==> config.mk <==
export PLATFORM = ihp-sg13g2
export DESIGN_NAME = pipeline_ctrl
export DESIGN_NICKNAME = d
export VERILOG_FILES = /design/src/rtl/pipeline_ctrl_pkg.sv /design/src/rtl/pipeline_ctrl_sat_counter.sv /design/src/rtl/pipeline_ctrl.sv
export SDC_FILE = /design/constraint.sdc
export NUM_CORES = 1
export LEC_CHECK = 0
export BUFFER_PORTS_ARGS = -buffer_cell sg13g2_buf_1
export CAP_MARGIN = 10
export CORE_ASPECT_RATIO = 0.9
export CORE_MARGIN = 25
export CORE_UTILIZATION = 50
export DETAILED_ROUTE_END_ITERATION = 7
export PLACE_DENSITY_LB_ADDON = 0.12
export SYNTH_ARGS = -nofsm -noshare
export SYNTH_HDL_FRONTEND = slang
export SYNTH_SLANG_ARGS = --single-unit
==> constraint.sdc <==
create_clock -name clk -period 2 [get_ports clk]
set_input_delay 0.5 -clock clk [delete_from_list [all_inputs] [get_ports clk]]
set_output_delay 0.5 -clock clk [all_outputs]
set_load 0.01 [all_outputs]
==> src/rtl/pipeline_ctrl_pkg.sv <==
// Shared types and constants for the pipeline stall/flush sequencer.
// Holds the FSM encoding, counter widths and pipeline stage indices.
package pipeline_ctrl_pkg;

    typedef enum logic [1:0] {
        RUN      = 2'd0,
        DIV_BUSY = 2'd1,
        DIV_HOLD = 2'd2
    } ctrl_state_t;

    localparam int DIV_LATENCY_DEF = 32;
    localparam int MEM_TIMEOUT_DEF = 255;
    localparam int DIV_CNT_W       = $clog2(DIV_LATENCY_DEF);
    localparam int MEM_CNT_W       = $clog2(MEM_TIMEOUT_DEF + 1);

    localparam int STAGE_F = 0;
    localparam int STAGE_D = 1;
    localparam int STAGE_E = 2;
    localparam int STAGE_M = 3;
    localparam int STAGE_W = 4;

    // Width helpers for instances that override the default latencies.
    function automatic int div_cnt_width(input int latency);
        return $clog2(latency);
    endfunction

    function automatic int mem_cnt_width(input int timeout);
        return $clog2(timeout + 1);
    endfunction

endpackage

==> src/rtl/pipeline_ctrl_sat_counter.sv <==
// Saturating, clearable up-counter with a terminal flag; used as the
// memory-wait watchdog.
module sat_counter #(
    parameter int W   = 8,
    parameter int MAX = 255
) (
    input  logic clk,
    input  logic rst,
    input  logic inc,
    input  logic clear,
    output logic terminal
);

    logic [W-1:0] count;

    // NOTE: sequential state uses non-blocking assignments only, so every
    // flop samples the pre-edge values regardless of block ordering.
    always_ff @(posedge clk) begin
        if (rst || clear) begin
            count <= '0;
        end else if (inc && (count != W'(MAX))) begin
            count <= count + W'(1);
        end
    end

    assign terminal = (count == W'(MAX));

endmodule

==> src/rtl/pipeline_ctrl.sv <==
// Pipeline stall/flush sequencer: decides per cycle which stages freeze or
// take a bubble for memory waits, the fixed-latency divider, load-use and branches.
module pipeline_ctrl
    import pipeline_ctrl_pkg::*;
#(
    parameter int DIV_LATENCY = 32,
    parameter int MEM_TIMEOUT = 255,
    parameter int CNT_W       = 32
) (
    input  logic             clk,
    input  logic             rst,
    input  logic [4:0]       rs1_d,
    input  logic [4:0]       rs2_d,
    input  logic [4:0]       rd_e,
    input  logic             mem_read_e,
    input  logic             branch_e,
    input  logic             div_start_e,
    input  logic             mem_req_m,
    input  logic             mem_ready,
    output logic             stall_f,
    output logic             stall_d,
    output logic             stall_e,
    output logic             stall_m,
    output logic             flush_d,
    output logic             flush_e,
    output logic             flush_m,
    output logic             flush_w,
    output logic             div_done,
    output logic             mem_err,
    output logic [CNT_W-1:0] stall_cycles
);

    localparam int DCW = div_cnt_width(DIV_LATENCY);
    localparam int MCW = mem_cnt_width(MEM_TIMEOUT);
    localparam logic [DCW-1:0] DIV_LOAD = DCW'(DIV_LATENCY - 1);

    ctrl_state_t state, state_next;
    logic [DCW-1:0] div_cnt, div_cnt_next;
    logic ms, load_use, mem_timeout, div_done_c;
    logic [STAGE_M:STAGE_F] stall_v;
    logic [STAGE_W:STAGE_D] flush_v;

    assign ms       = mem_req_m & ~mem_ready;
    assign load_use = mem_read_e & (rd_e != 5'd0) & ((rd_e == rs1_d) | (rd_e == rs2_d));

    // NOTE: every signal written here gets a default first, so no path
    // through the block can leave one unassigned and infer a latch.
    always_comb begin
        state_next   = state;
        div_cnt_next = div_cnt;
        stall_v      = '0;
        flush_v      = '0;
        div_done_c   = 1'b0;

        if (ms) begin
            stall_v          = '1;
            flush_v[STAGE_W] = 1'b1;
        end

        unique case (state)
            RUN: begin
                if (div_start_e && !ms) begin
                    stall_v[STAGE_E:STAGE_F] = '1;
                    flush_v[STAGE_M]         = 1'b1;
                    div_cnt_next             = DIV_LOAD;
                    state_next               = DIV_BUSY;
                end
            end
            DIV_BUSY: begin
                if (div_cnt != '0) begin
                    // M is frozen during a memory wait, so it must not take a bubble.
                    stall_v[STAGE_E:STAGE_F] = '1;
                    flush_v[STAGE_M]         = ~ms;
                    div_cnt_next             = div_cnt - DCW'(1);
                end else if (!ms) begin
                    div_done_c = 1'b1;
                    state_next = RUN;
                end else begin
                    state_next = DIV_HOLD;
                end
            end
            DIV_HOLD: begin
                if (!ms) begin
                    div_done_c = 1'b1;
                    state_next = RUN;
                end
            end
            default: state_next = RUN;
        endcase

        // A frozen E masks both flush sources; a branch flushes D, so it
        // overrides the load-use stall.
        if (!stall_v[STAGE_E]) begin
            if (branch_e) begin
                flush_v[STAGE_E:STAGE_D] = '1;
            end else if ((state == RUN) && load_use) begin
                stall_v[STAGE_D:STAGE_F] = '1;
                flush_v[STAGE_E]         = 1'b1;
            end
        end

        if (rst) begin
            stall_v    = '0;
            flush_v    = '1;
            div_done_c = 1'b0;
        end
    end

    always_ff @(posedge clk) begin
        if (rst) begin
            state   <= RUN;
            div_cnt <= '0;
        end else begin
            state   <= state_next;
            div_cnt <= div_cnt_next;
        end
    end

    sat_counter #(
        .W   (MCW),
        .MAX (MEM_TIMEOUT)
    ) u_mem_wait (
        .clk      (clk),
        .rst      (rst),
        .inc      (ms),
        .clear    (~ms),
        .terminal (mem_timeout)
    );

    always_ff @(posedge clk) begin
        if (rst) begin
            mem_err      <= 1'b0;
            stall_cycles <= '0;
        end else begin
            if (mem_timeout) mem_err <= 1'b1;
            if (stall_v[STAGE_F]) stall_cycles <= stall_cycles + CNT_W'(1);
        end
    end

    assign stall_f  = stall_v[STAGE_F];
    assign stall_d  = stall_v[STAGE_D];
    assign stall_e  = stall_v[STAGE_E];
    assign stall_m  = stall_v[STAGE_M];
    assign flush_d  = flush_v[STAGE_D];
    assign flush_e  = flush_v[STAGE_E];
    assign flush_m  = flush_v[STAGE_M];
    assign flush_w  = flush_v[STAGE_W];
    assign div_done = div_done_c;

endmodule

==> results.sh, run 1 <==
export IMPL_postSynthRegisterBits=48
export IMPL_status="finished, final reports clean"
export IMPL_end_kind="primary output"
export IMPL_rows=25
export IMPL_worstMarginPinSlew_ns=0.263
export IMPL_htreeDepth=3
export IMPL_yosys_warnings=1
export IMPL_powerDensity_mw_per_mm2=299
export IMPL_syn_inst=341
export IMPL_syn_avg_cell_area_um2=15.6
export IMPL_layout_drive_gt1_share_pct=5.35
export IMPL_synthDistinctLibCells=33
export IMPL_die_h_um=148
export IMPL_r2r_start="stall_cycles[7]$_SDFFE_PP0P_"
export IMPL_clock_sinks=48
export IMPL_period_needed_ns=1.83
export IMPL_ff2ff_path_depth=7
export IMPL_grt_pass1_vias=2477
export IMPL_seq_area_frac_synth_pct=44.3
export IMPL_port_buffers=63
export IMPL_cts_buffer_depth=2
export IMPL_gp_congestion=0.552
export IMPL_slew_headroom_pct=89.5
export IMPL_cap_violations=0
export IMPL_min_path_type="flip-flop to flip-flop"
export IMPL_worstHoldPathCells=2
export IMPL_clock_latency_ns=0.23
export IMPL_ir_worst_vdd_uv=3780
export IMPL_antenna_found_initial=0
export IMPL_via_per_inst=5.28
export IMPL_grt_setup_unrepaired="false"
export IMPL_diodes=0
export IMPL_cts_tree="done"
export IMPL_fin_crit_sh_pct=91.5
export IMPL_first_iter_violations=133
export IMPL_hold_viol_final=0
export IMPL_hold_end="mem_err$_SDFFE_PP0P_"
export IMPL_taps=0
export IMPL_grt_pass1_wl_um=15700
export IMPL_start_util_pct=52.0
export IMPL_reg2reg_slack_ns=0.36
export IMPL_wl_per_cell_um=21.2
export IMPL_arrival_ns=1.33
export IMPL_finalSetupViolCount=0
export IMPL_drc=0
export IMPL_criticalPathCategory="input port to primary output"
export IMPL_clk_pin_slew_ns=0.05
export IMPL_core_area_mm2=0.0102
export IMPL_fin_worst_skew_ns=0.00616
export IMPL_antenna_left=0
export IMPL_rr_endpoint="stall_cycles[24]$_SDFFE_PP0P_"
export IMPL_dieArea_mm2=0.0234
export IMPL_num_io_pins=64
export IMPL_drt_wl_total_um=9920
export IMPL_overflow=0
export IMPL_slew_viol_final=0
export IMPL_final_nets=491
export IMPL_cts_resized=0
export IMPL_power_total_mw=1.87
export IMPL_drv_fanout=0
export IMPL_fmax_mhz=546
export IMPL_timing_critical_path_from_type="input port"
export IMPL_cts_root_buf="buf_4"
export IMPL_routed_via_count=2467
export IMPL_first_pass_iters=4
export IMPL_power_leakage_nw=260
export IMPL_worstHoldStart="mem_err$_SDFFE_PP0P_"
export IMPL_worst_path_max_fanout=3
export IMPL_grt_max_degree=9
export IMPL_dieWidth_um=159
export IMPL_cp_data_required_time_ns=1.50
export IMPL_tns_ns=0
export IMPL_hpwl_um=8170
export IMPL_grt_usage_pct=5.89
export IMPL_numCtsBuffers=9
export IMPL_synthesis_area_mm2=0.00531
export IMPL_syn2layout_area_growth_pct=18.0
-- cells in the mapped netlist --
cell	instances	area share (%)
a21o_1	5	1.2
a21oi_1	28	4.8
a21oi_2	9	2.5
a22oi_1	2	0.41
and2_1	7	1.2
and3_1	2	0.48
and4_1	3	0.82
buf_1	11	1.5
buf_2	1	0.17
buf_8	2	0.89
dfrbpq_1	48	44
inv_1	17	1.7
inv_2	1	0.14
mux2_1	27	9.2
nand2_1	19	2.6
nand2_2	1	0.21
nand2b_1	7	1.2
nand3_1	13	2.2
nand4_1	9	1.8
nor2_1	55	7.5
nor2b_1	25	4.3
nor2b_2	1	0.24
nor3_1	10	1.7
nor4_1	3	0.62
nor4_2	1	0.41
o21ai_1	9	1.5
or2_1	3	0.51
or2_2	1	0.21
or3_1	1	0.24
or4_1	3	0.82
tiehi	1	0.14
xnor2_1	2	0.55
xor2_1	14	3.8
-- sequential cells by signal, summed over array words and instances, names as in the netlist --
| signal | flops |
|---|---|
| mem_err | 1 |
| state | 2 |
| div_cnt | 5 |
| u_mem_wait.count | 8 |
| stall_cycles | 32 |
-- report_power, final --
group | total [mW] | switching, mW | internal (mW)
Sequential | 1.34 | 0.0168 | 1.33
Clock | 0.369 | 0.204 | 0.166
Combinational | 0.158 | 0.0969 | 0.0611
-- worst max-delay path, stage by stage --
cell	delay, ns
buf_1	0.10
xor2_1	0.12
nor3_1	0.15
a22oi_1	0.14
o21ai_1	0.12
and2_1	0.10
buf_1	0.11
-- timing repair --
item | in CTS | in global routing
endpoints found under the setup margin | 0 | 1
setup buffers | 0 | 1
hold buffers | 0 | 0
-- cell usage in the layout, fill, tap and decap left out, drive strengths merged, types with 5 or more instances in the layout --
| master | Yosys | final |
|---|---|---|
| buf | 14 | 93 |
| nor2 | 55 | 55 |
| dfrbpq | 48 | 48 |
| tiehi | 1 | 48 |
| a21oi | 37 | 37 |
| mux2 | 27 | 27 |
| nor2b | 26 | 26 |
| nand2 | 20 | 20 |
| inv | 18 | 18 |
| xor2 | 14 | 14 |
| nand3 | 13 | 13 |
| nor3 | 10 | 10 |
| nand4 | 9 | 9 |
| o21ai | 9 | 9 |
| nand2b | 7 | 7 |
| and2 | 7 | 7 |
| a21o | 5 | 5 |
-- worst max-delay path by stage --
stage | from | end | slack (ns) | cells after the start
detailed placement | rd_e[0] | stall_d | 0.06 | 6
global route | div_cnt[2]$_SDFFE_PP0P_ | flush_d | 0.03 | 6
floorplan | rd_e[0] | stall_f | 0.23 | 5
CTS | rd_e[0] | stall_d | 0.05 | 6
global placement | rd_e[3] | stall_d | 0.08 | 6
finish | rd_e[3] | flush_e | 0.17 | 7
-- stage by stage --
stage                     instances  instance area (um2)  utilization, %  setup WS [ns]  hold slack (ns)
after floorplan                 388                 5650               -          0.232            0.272
after global placement          457                 6120            60.0         0.0774            0.288
after detailed placement        457                 6120            60.0         0.0630            0.288
after CTS                       466                 6250            61.3         0.0524            0.301
after global routing            467                 6260            61.4         0.0289            0.320
final                           467                 6260            61.4          0.170            0.299
-- final cells by class --
class / instances / area (um2)
fillers: 582 / 3940
inverters: 18 / 99.8
repair buffers: 84 / 619
clock buffers: 9 / 131
multi-input cells: 260 / 2710
tie cells: 48 / 348
flip-flops and latches: 48 / 2350
-- kinds of logic (layout without fill, tap and decap cells) --
| kind of cell | count (synthesis) | in the layout | synth area share (%) |
|---|---|---|---|
| compound gates | 53 | 53 | 10.4 |
| other cells | 1 | 48 | 0.137 |
| flops | 48 | 48 | 44.3 |
| mux | 27 | 27 | 9.23 |
| buf+inv | 32 | 111 | 4.44 |
| simple gates | 164 | 164 | 27.1 |
| xor+xnor | 16 | 16 | 4.38 |
-- routing by layer --
layer	wire, um	track usage (%)
Metal2	5370	14.7
Metal5	0	0
Metal3	4390	9.49
Metal4	167	0
(Power assumes the default switching activity.)
==> run 2, diff against run 1 <==
--- a/config.mk
+++ b/config.mk
@@ -13,4 +13,5 @@
 export DETAILED_ROUTE_END_ITERATION = 7
 export PLACE_DENSITY_LB_ADDON = 0.12
+export SKIP_LAST_GASP = 1
 export SYNTH_ARGS = -nofsm -noshare
 export SYNTH_HDL_FRONTEND = slang
==> constraint.sdc (replaced) <==
create_clock -name clk -period 2 [get_ports clk]
set_input_delay 0.5 -clock clk [delete_from_list [all_inputs] [get_ports clk]]
set_output_delay 0.5 -clock clk [all_outputs]
set_load 0.05 [all_outputs]
==> run 2 against run 1 <==
Compared with the run above: global-route usage increased by 0.15 points; non-clock buffer count grew 1; first-iteration DRC count rose by 35%; worst hold slack barely moved; sequential share of layout area decreased by 0.56 points; combinational power grew 37%; wire length increased by 2.3%; register-to-register slack got worse by 0.03 ns; via count rose by 0.81%; core utilization up 0.92 points; die area unchanged; maximum frequency fell by 1.9%; critical endpoint is now flush_d; largest cell class unchanged.
==> results.sh, run 2 (synthesis gave the netlist of run 1 again) <==
export IMPL_arrival_ns=1.37
export IMPL_clock_sinks=48
export IMPL_clk_pin_slew_ns=0.04
export IMPL_cap_violations=0
export IMPL_hold_end="mem_err$_SDFFE_PP0P_"
export IMPL_r2r_start="stall_cycles[7]$_SDFFE_PP0P_"
export IMPL_largestRegisters="stall_cycles: 32 flops, u_mem_wait.count: 8 flops, div_cnt: 5 flops"
export IMPL_wl_per_cell_um=21.7
export IMPL_dieArea_mm2=0.0234
export IMPL_core_area_mm2=0.0102
export IMPL_period_needed_ns=1.87
export IMPL_cp_num_buf_inv=5
export IMPL_status="finished, final reports clean"
export IMPL_cpMaxStageDelayCell="buf_1"
export IMPL_cts_tree="done"
export IMPL_die_h_um=148
export IMPL_powerDensity_mw_per_mm2=304
export IMPL_syn2layout_area_growth_pct=19.8
export IMPL_port_buffers=63
export IMPL_timing_critical_path_from_type="input port"
export IMPL_worstHoldStart="mem_err$_SDFFE_PP0P_"
export IMPL_grt_setup_unrepaired="false"
export IMPL_slew_viol_final=0
export IMPL_reg2reg_slack_ns=0.33
export IMPL_fin_worst_skew_ns=0.00310
export IMPL_rr_endpoint="stall_cycles[26]$_SDFFE_PP0P_"
export IMPL_diodes=0
export IMPL_finalSetupViolCount=0
export IMPL_min_path_type="flip-flop to flip-flop"
export IMPL_routed_via_count=2487
export IMPL_stdcell_count=468
export IMPL_crit_chain="buf_1 > buf_1 > nand2b_1 > inv_1 > a21oi_2 > inv_2 > nor2_1 > buf_8"
export IMPL_start_util_pct=52.0
export IMPL_htreeDepth=3
export IMPL_clock_latency_ns=0.23
export IMPL_regMostFlops="stall_cycles"
export IMPL_largest_reg_flops=32
export IMPL_final_common_cell="buf_1"
export IMPL_ir_worst_vdd_uv=3720
export IMPL_final_nets=492
export IMPL_numCtsBuffers=9
export IMPL_crit_path_frequent_cell="buf_1"
export IMPL_drt_metal2_wl_um=5660
export IMPL_end_kind="primary output"
export IMPL_drv_fanout=0
export IMPL_gp_congestion=0.557
export IMPL_grt_pass1_vias=2572
export IMPL_worst_path_max_fanout=6
export IMPL_layout_drive_gt1_share_pct=6.62
export IMPL_drt_wl_total_um=10200
export IMPL_power_total_mw=1.93
export IMPL_seq_area_mm2=0.00235
export IMPL_top_layer_used="Metal4"
export IMPL_placed_cells=459
export IMPL_layout_common_cells="buf_1, nor2_1, dfrbpq_1, tiehi, a21oi_1"
export IMPL_ff2ff_path_depth=7
export IMPL_metal4_length_um=127
export IMPL_drc=0
export IMPL_cts_root_buf="buf_4"
export IMPL_rows=25
export IMPL_hpwl_um=8200
export IMPL_worstHoldPathCells=2
export IMPL_taps=0
export IMPL_slowest_delay_ns=0.13
export IMPL_overflow=0
export IMPL_wl_metal3_um=4370
export IMPL_multiInputGateArea_mm2=0.00272
export IMPL_num_io_pins=64
export IMPL_n_fill_cell=556
export IMPL_grt_pass1_wl_um=16200
export IMPL_cts_setup_buffers=0
export IMPL_slew_headroom_pct=89.7
export IMPL_cts_buffer_depth=2
export IMPL_fmax_mhz=536
export IMPL_via_per_inst=5.31
export IMPL_grt_usage_pct=6.04
export IMPL_cp_data_required_time_ns=1.50
export IMPL_hold_viol_final=0
export IMPL_fin_crit_sh_pct=93.3
export IMPL_antenna_found_initial=0
export IMPL_antenna_left=0
export IMPL_crit_cells=8
export IMPL_path_delay_family="buffers and inverters"
export IMPL_grt_max_degree=9
export IMPL_worstMarginPinSlew_ns=0.258
export IMPL_criticalPathCategory="input port to primary output"
export IMPL_power_leakage_nw=262
export IMPL_first_iter_violations=180
export IMPL_dieWidth_um=159
export IMPL_first_pass_iters=4
==> run 2: layout make-up <==
cell class,count,share of cell area [%]
Clock buffer,9,2.06
Inverter,18,1.57
Multi-Input combinational cell,260,42.8
Sequential cell,48,37.0
Tie cell,48,5.48
Timing Repair Buffer,85,11.0
==> run 2: where the power goes <==
part           switching, mW  internal, mW
logic                  0.135        0.0818
registers             0.0198          1.33
clock network          0.205         0.165
==> run 2: what timing repair did <==
item | 4_1_cts | 5_1_grt
resized for setup | 0 | 2
hold buffers | 0 | 0
endpoints found under the setup margin | 0 | 3
==> run 2: per-layer routing <==
metal | track usage, % | vias up
Metal2 | 16.1 | 1068
Metal4 | 0 | 0
Metal3 | 9.01 | 22
Metal1 | - | 1397
Metal5 | 0 | -
==> run 2: worst register-to-register path: cells and delay by family (launching register included) <==
| family | cells | stage delay [ns] |
|---|---|---|
| AOI/OAI and AO/OA | 1 | 0.09 |
| muxes | 1 | 0.16 |
| DFF | 1 | 0.25 |
| buffers and inverters | 1 | 0.16 |
| and+or+nand+nor | 4 | 0.89 |
==> run 2: how the worst max path moves through the flow <==
stage                                       start      end
after floorplan                           rd_e[0]  stall_f
final                                         rst  flush_d
after global placement                    rd_e[0]  stall_f
after global routing      div_cnt[2]$_SDFFE_PP0P_  flush_d
after CTS                 div_cnt[2]$_SDFFE_PP0P_  flush_d
after detailed placement                      rst  stall_f
==> run 2: through the flow <==
| stage | setup TNS [ns] | setup slack (ns) | hold WS (ns) | area, um2 | utilization (%) |
|---|---|---|---|---|---|
| 2_1_floorplan | -0.233 | -0.190 | 0.272 | 5650 | - |
| 3_3_place_gp | 0 | 0.126 | 0.284 | 6210 | 60.9 |
| 3_5_place_dp | 0 | 0.104 | 0.284 | 6210 | 60.9 |
| 4_1_cts | 0 | 0.0854 | 0.298 | 6340 | 62.2 |
| 5_1_grt | 0 | 0.0409 | 0.328 | 6360 | 62.3 |
| 6_report | 0 | 0.135 | 0.298 | 6360 | 62.3 |
==> run 3, diff against run 2 <==
Settings changed: CORE_UTILIZATION 50 to 55, PLACE_DENSITY set to 0.89, PLACE_DENSITY_LB_ADDON 0.12 to not set.
==> run 3 against run 2 <==
Compared with the run above: global-route usage increased by 0.84 points; clock-buffer cell count is the same; maximum frequency shrank 0.90%; clock power is essentially flat; critical endpoint is now flush_e.
==> results.sh, run 3 (synthesis gave the netlist of run 1 again) <==
export IMPL_regMostFlops="stall_cycles"
export IMPL_grt_pass1_vias=2649
export IMPL_layout_common_cells="buf_1, nor2_1, dfrbpq_1, tiehi, a21oi_1"
export IMPL_cp_data_required_time_ns=1.50
export IMPL_numCtsBuffers=9
export IMPL_dieWidth_um=154
export IMPL_drt_wl_total_um=10700
export IMPL_cap_violations=0
export IMPL_cp_num_buf_inv=3
export IMPL_hpwl_um=8620
export IMPL_cts_buffer_depth=2
export IMPL_fin_crit_sh_pct=94.1
export IMPL_routed_via_count=2617
export IMPL_largestRegisters="stall_cycles: 32 flops, u_mem_wait.count: 8 flops, div_cnt: 5 flops"
export IMPL_multiInputGateArea_mm2=0.00273
export IMPL_fmax_mhz=531
export IMPL_clock_latency_ns=0.23
export IMPL_crit_chain="buf_1 > xor2_1 > nor3_1 > a22oi_1 > buf_2 > o21ai_1 > and2_1 > buf_8"
export IMPL_core_area_mm2=0.00932
export IMPL_drt_metal2_wl_um=5900
export IMPL_worstMarginPinSlew_ns=0.291
export IMPL_timing_critical_path_from_type="input port"
export IMPL_end_kind="primary output"
export IMPL_cts_tree="done"
export IMPL_p_sw_share_pct=18.5
export IMPL_antenna_left=0
export IMPL_clk_pin_slew_ns=0.04
export IMPL_metal4_length_um=456
export IMPL_wl_per_cell_um=22.8
export IMPL_wl_metal3_um=4250
export IMPL_fin_worst_skew_ns=0.00479
export IMPL_diodes=0
export IMPL_power_switching_mw=0.358
export IMPL_clkPwrFrac_pct=19.1
export IMPL_top_usage_layer="Metal2"
export IMPL_taps=0
export IMPL_path_delay_family="buffers and inverters"
export IMPL_cpMaxStageDelayCell="and2_1"
export IMPL_grt_max_degree=9
export IMPL_cts_setup_buffers=0
export IMPL_syn2layout_area_growth_pct=20.0
export IMPL_placed_cell_area_mm2=0.00622
export IMPL_gp_congestion=0.595
export IMPL_clock_sinks=48
export IMPL_seq_area_mm2=0.00235
export IMPL_layout_drive_gt1_share_pct=6.84
export IMPL_dieArea_mm2=0.0220
export IMPL_metal4_usage_pct=0.449
export IMPL_slew_viol_final=0
export IMPL_largest_reg_flops=32
export IMPL_grt_use_metal3_pct=9.90
export IMPL_criticalPathCategory="input port to primary output"
export IMPL_power_leakage_nw=207
export IMPL_ir_worst_vdd_uv=2270
export IMPL_rows=24
export IMPL_min_path_type="flip-flop to flip-flop"
export IMPL_die_h_um=143
export IMPL_drv_fanout=0
export IMPL_grt_setup_unrepaired="false"
export IMPL_first_iter_violations=183
export IMPL_p_seq_share_pct=69.6
export IMPL_cts_resized=0
export IMPL_slew_headroom_pct=88.4
export IMPL_timing_hold_ws_ns=0.295
export IMPL_power_total_mw=1.93
export IMPL_cts_root_buf="buf_4"
export IMPL_period_needed_ns=1.88
export IMPL_metal2_usage_pct=18.4
export IMPL_finalSetupViolCount=0
export IMPL_grt_pass1_wl_um=17100
export IMPL_worst_path_max_fanout=6
export IMPL_tns_ns=0
export IMPL_port_buffers=63
export IMPL_postCtsHoldBufs=0
export IMPL_num_io_pins=64
export IMPL_antenna_found_initial=0
export IMPL_grt_usage_pct=6.88
export IMPL_drc=0
export IMPL_final_area_mm2=0.00637
export IMPL_overflow=0
export IMPL_status="finished, final reports clean"
export IMPL_final_nets=492
export IMPL_slowest_delay_ns=0.14
export IMPL_start_util_pct=57.0
export IMPL_via_per_inst=5.59
export IMPL_p_comb_share_pct=11.3
export IMPL_final_common_cell="buf_1"
export IMPL_arrival_ns=1.38
export IMPL_powerDensity_mw_per_mm2=303
export IMPL_first_pass_iters=4
export IMPL_htreeDepth=3
export IMPL_internal_power_mw=1.57
export IMPL_n_fill_cell=490
export IMPL_hold_viol_final=0
-- run 3: cell count changes in the layout (fill, tap and decap cells not counted) --
cell	change
buf_4	+1
nor3_1	-1
nor3_2	+1
buf_2	-1
-- run 3: path summary, 6_finish.rpt --
kind | cells after the start | end | startpoint | slack, ns
worst max-delay path | 8 | flush_e | rd_e[1] | 0.12
worst min-delay path | 2 | mem_err$_SDFFE_PP0P_ | mem_err$_SDFFE_PP0P_ | 0.30
worst max register to register | 7 | stall_cycles[23]$_SDFFE_PP0P_ | stall_cycles[7]$_SDFFE_PP0P_ | 0.36
worst min register to register | 2 | mem_err$_SDFFE_PP0P_ | mem_err$_SDFFE_PP0P_ | 0.30
-- run 3: power by group through the flow --
| stage | Sequential (mW) | Clock, mW | Combinational [mW] |
|---|---|---|---|
| floorplan | 1.37 | 0 | 0.130 |
| detailed placement | 1.36 | 0 | 0.213 |
| finish | 1.34 | 0.369 | 0.219 |
| global route | 1.34 | 0.423 | 0.240 |
| global placement | 1.36 | 0 | 0.205 |
| CTS | 1.34 | 0.381 | 0.214 |
-- run 3: per-layer routing --
metal   vias up  part of all wire (%)
Metal3       72                    40
Metal5        -                  0.41
Metal4        4                   4.3
Metal2     1146                    55
Metal1     1395                     -
-- run 3: worst reg2reg max path, stage by stage, from the launching register on --
cell      delay (ns)
dfrbpq_1        0.25
nand4_1         0.19
nor4_2          0.28
nand4_1         0.16
or4_1           0.26
buf_4           0.14
a21oi_2         0.08
mux2_1          0.16
-- run 3: per-stage QoR --
stage               cells  utilization (%)  setup WS, ns
floorplan             388                -        -0.190
global placement      459             66.7         0.127
detailed placement    459             66.7        0.0652
CTS                   468             68.1        0.0609
global route          468             68.3        0.0123
finish                468             68.3         0.118
-- run 3: layout make-up --
| class | instances | share of cell area (%) |
|---|---|---|
| Multi-Input combinational cell | 260 | 42.9 |
| Sequential cell | 48 | 36.9 |
| Tie cell | 48 | 5.47 |
| Clock buffer | 9 | 2.05 |
| Inverter | 18 | 1.57 |
| Timing Repair Buffer | 85 | 11.1 |
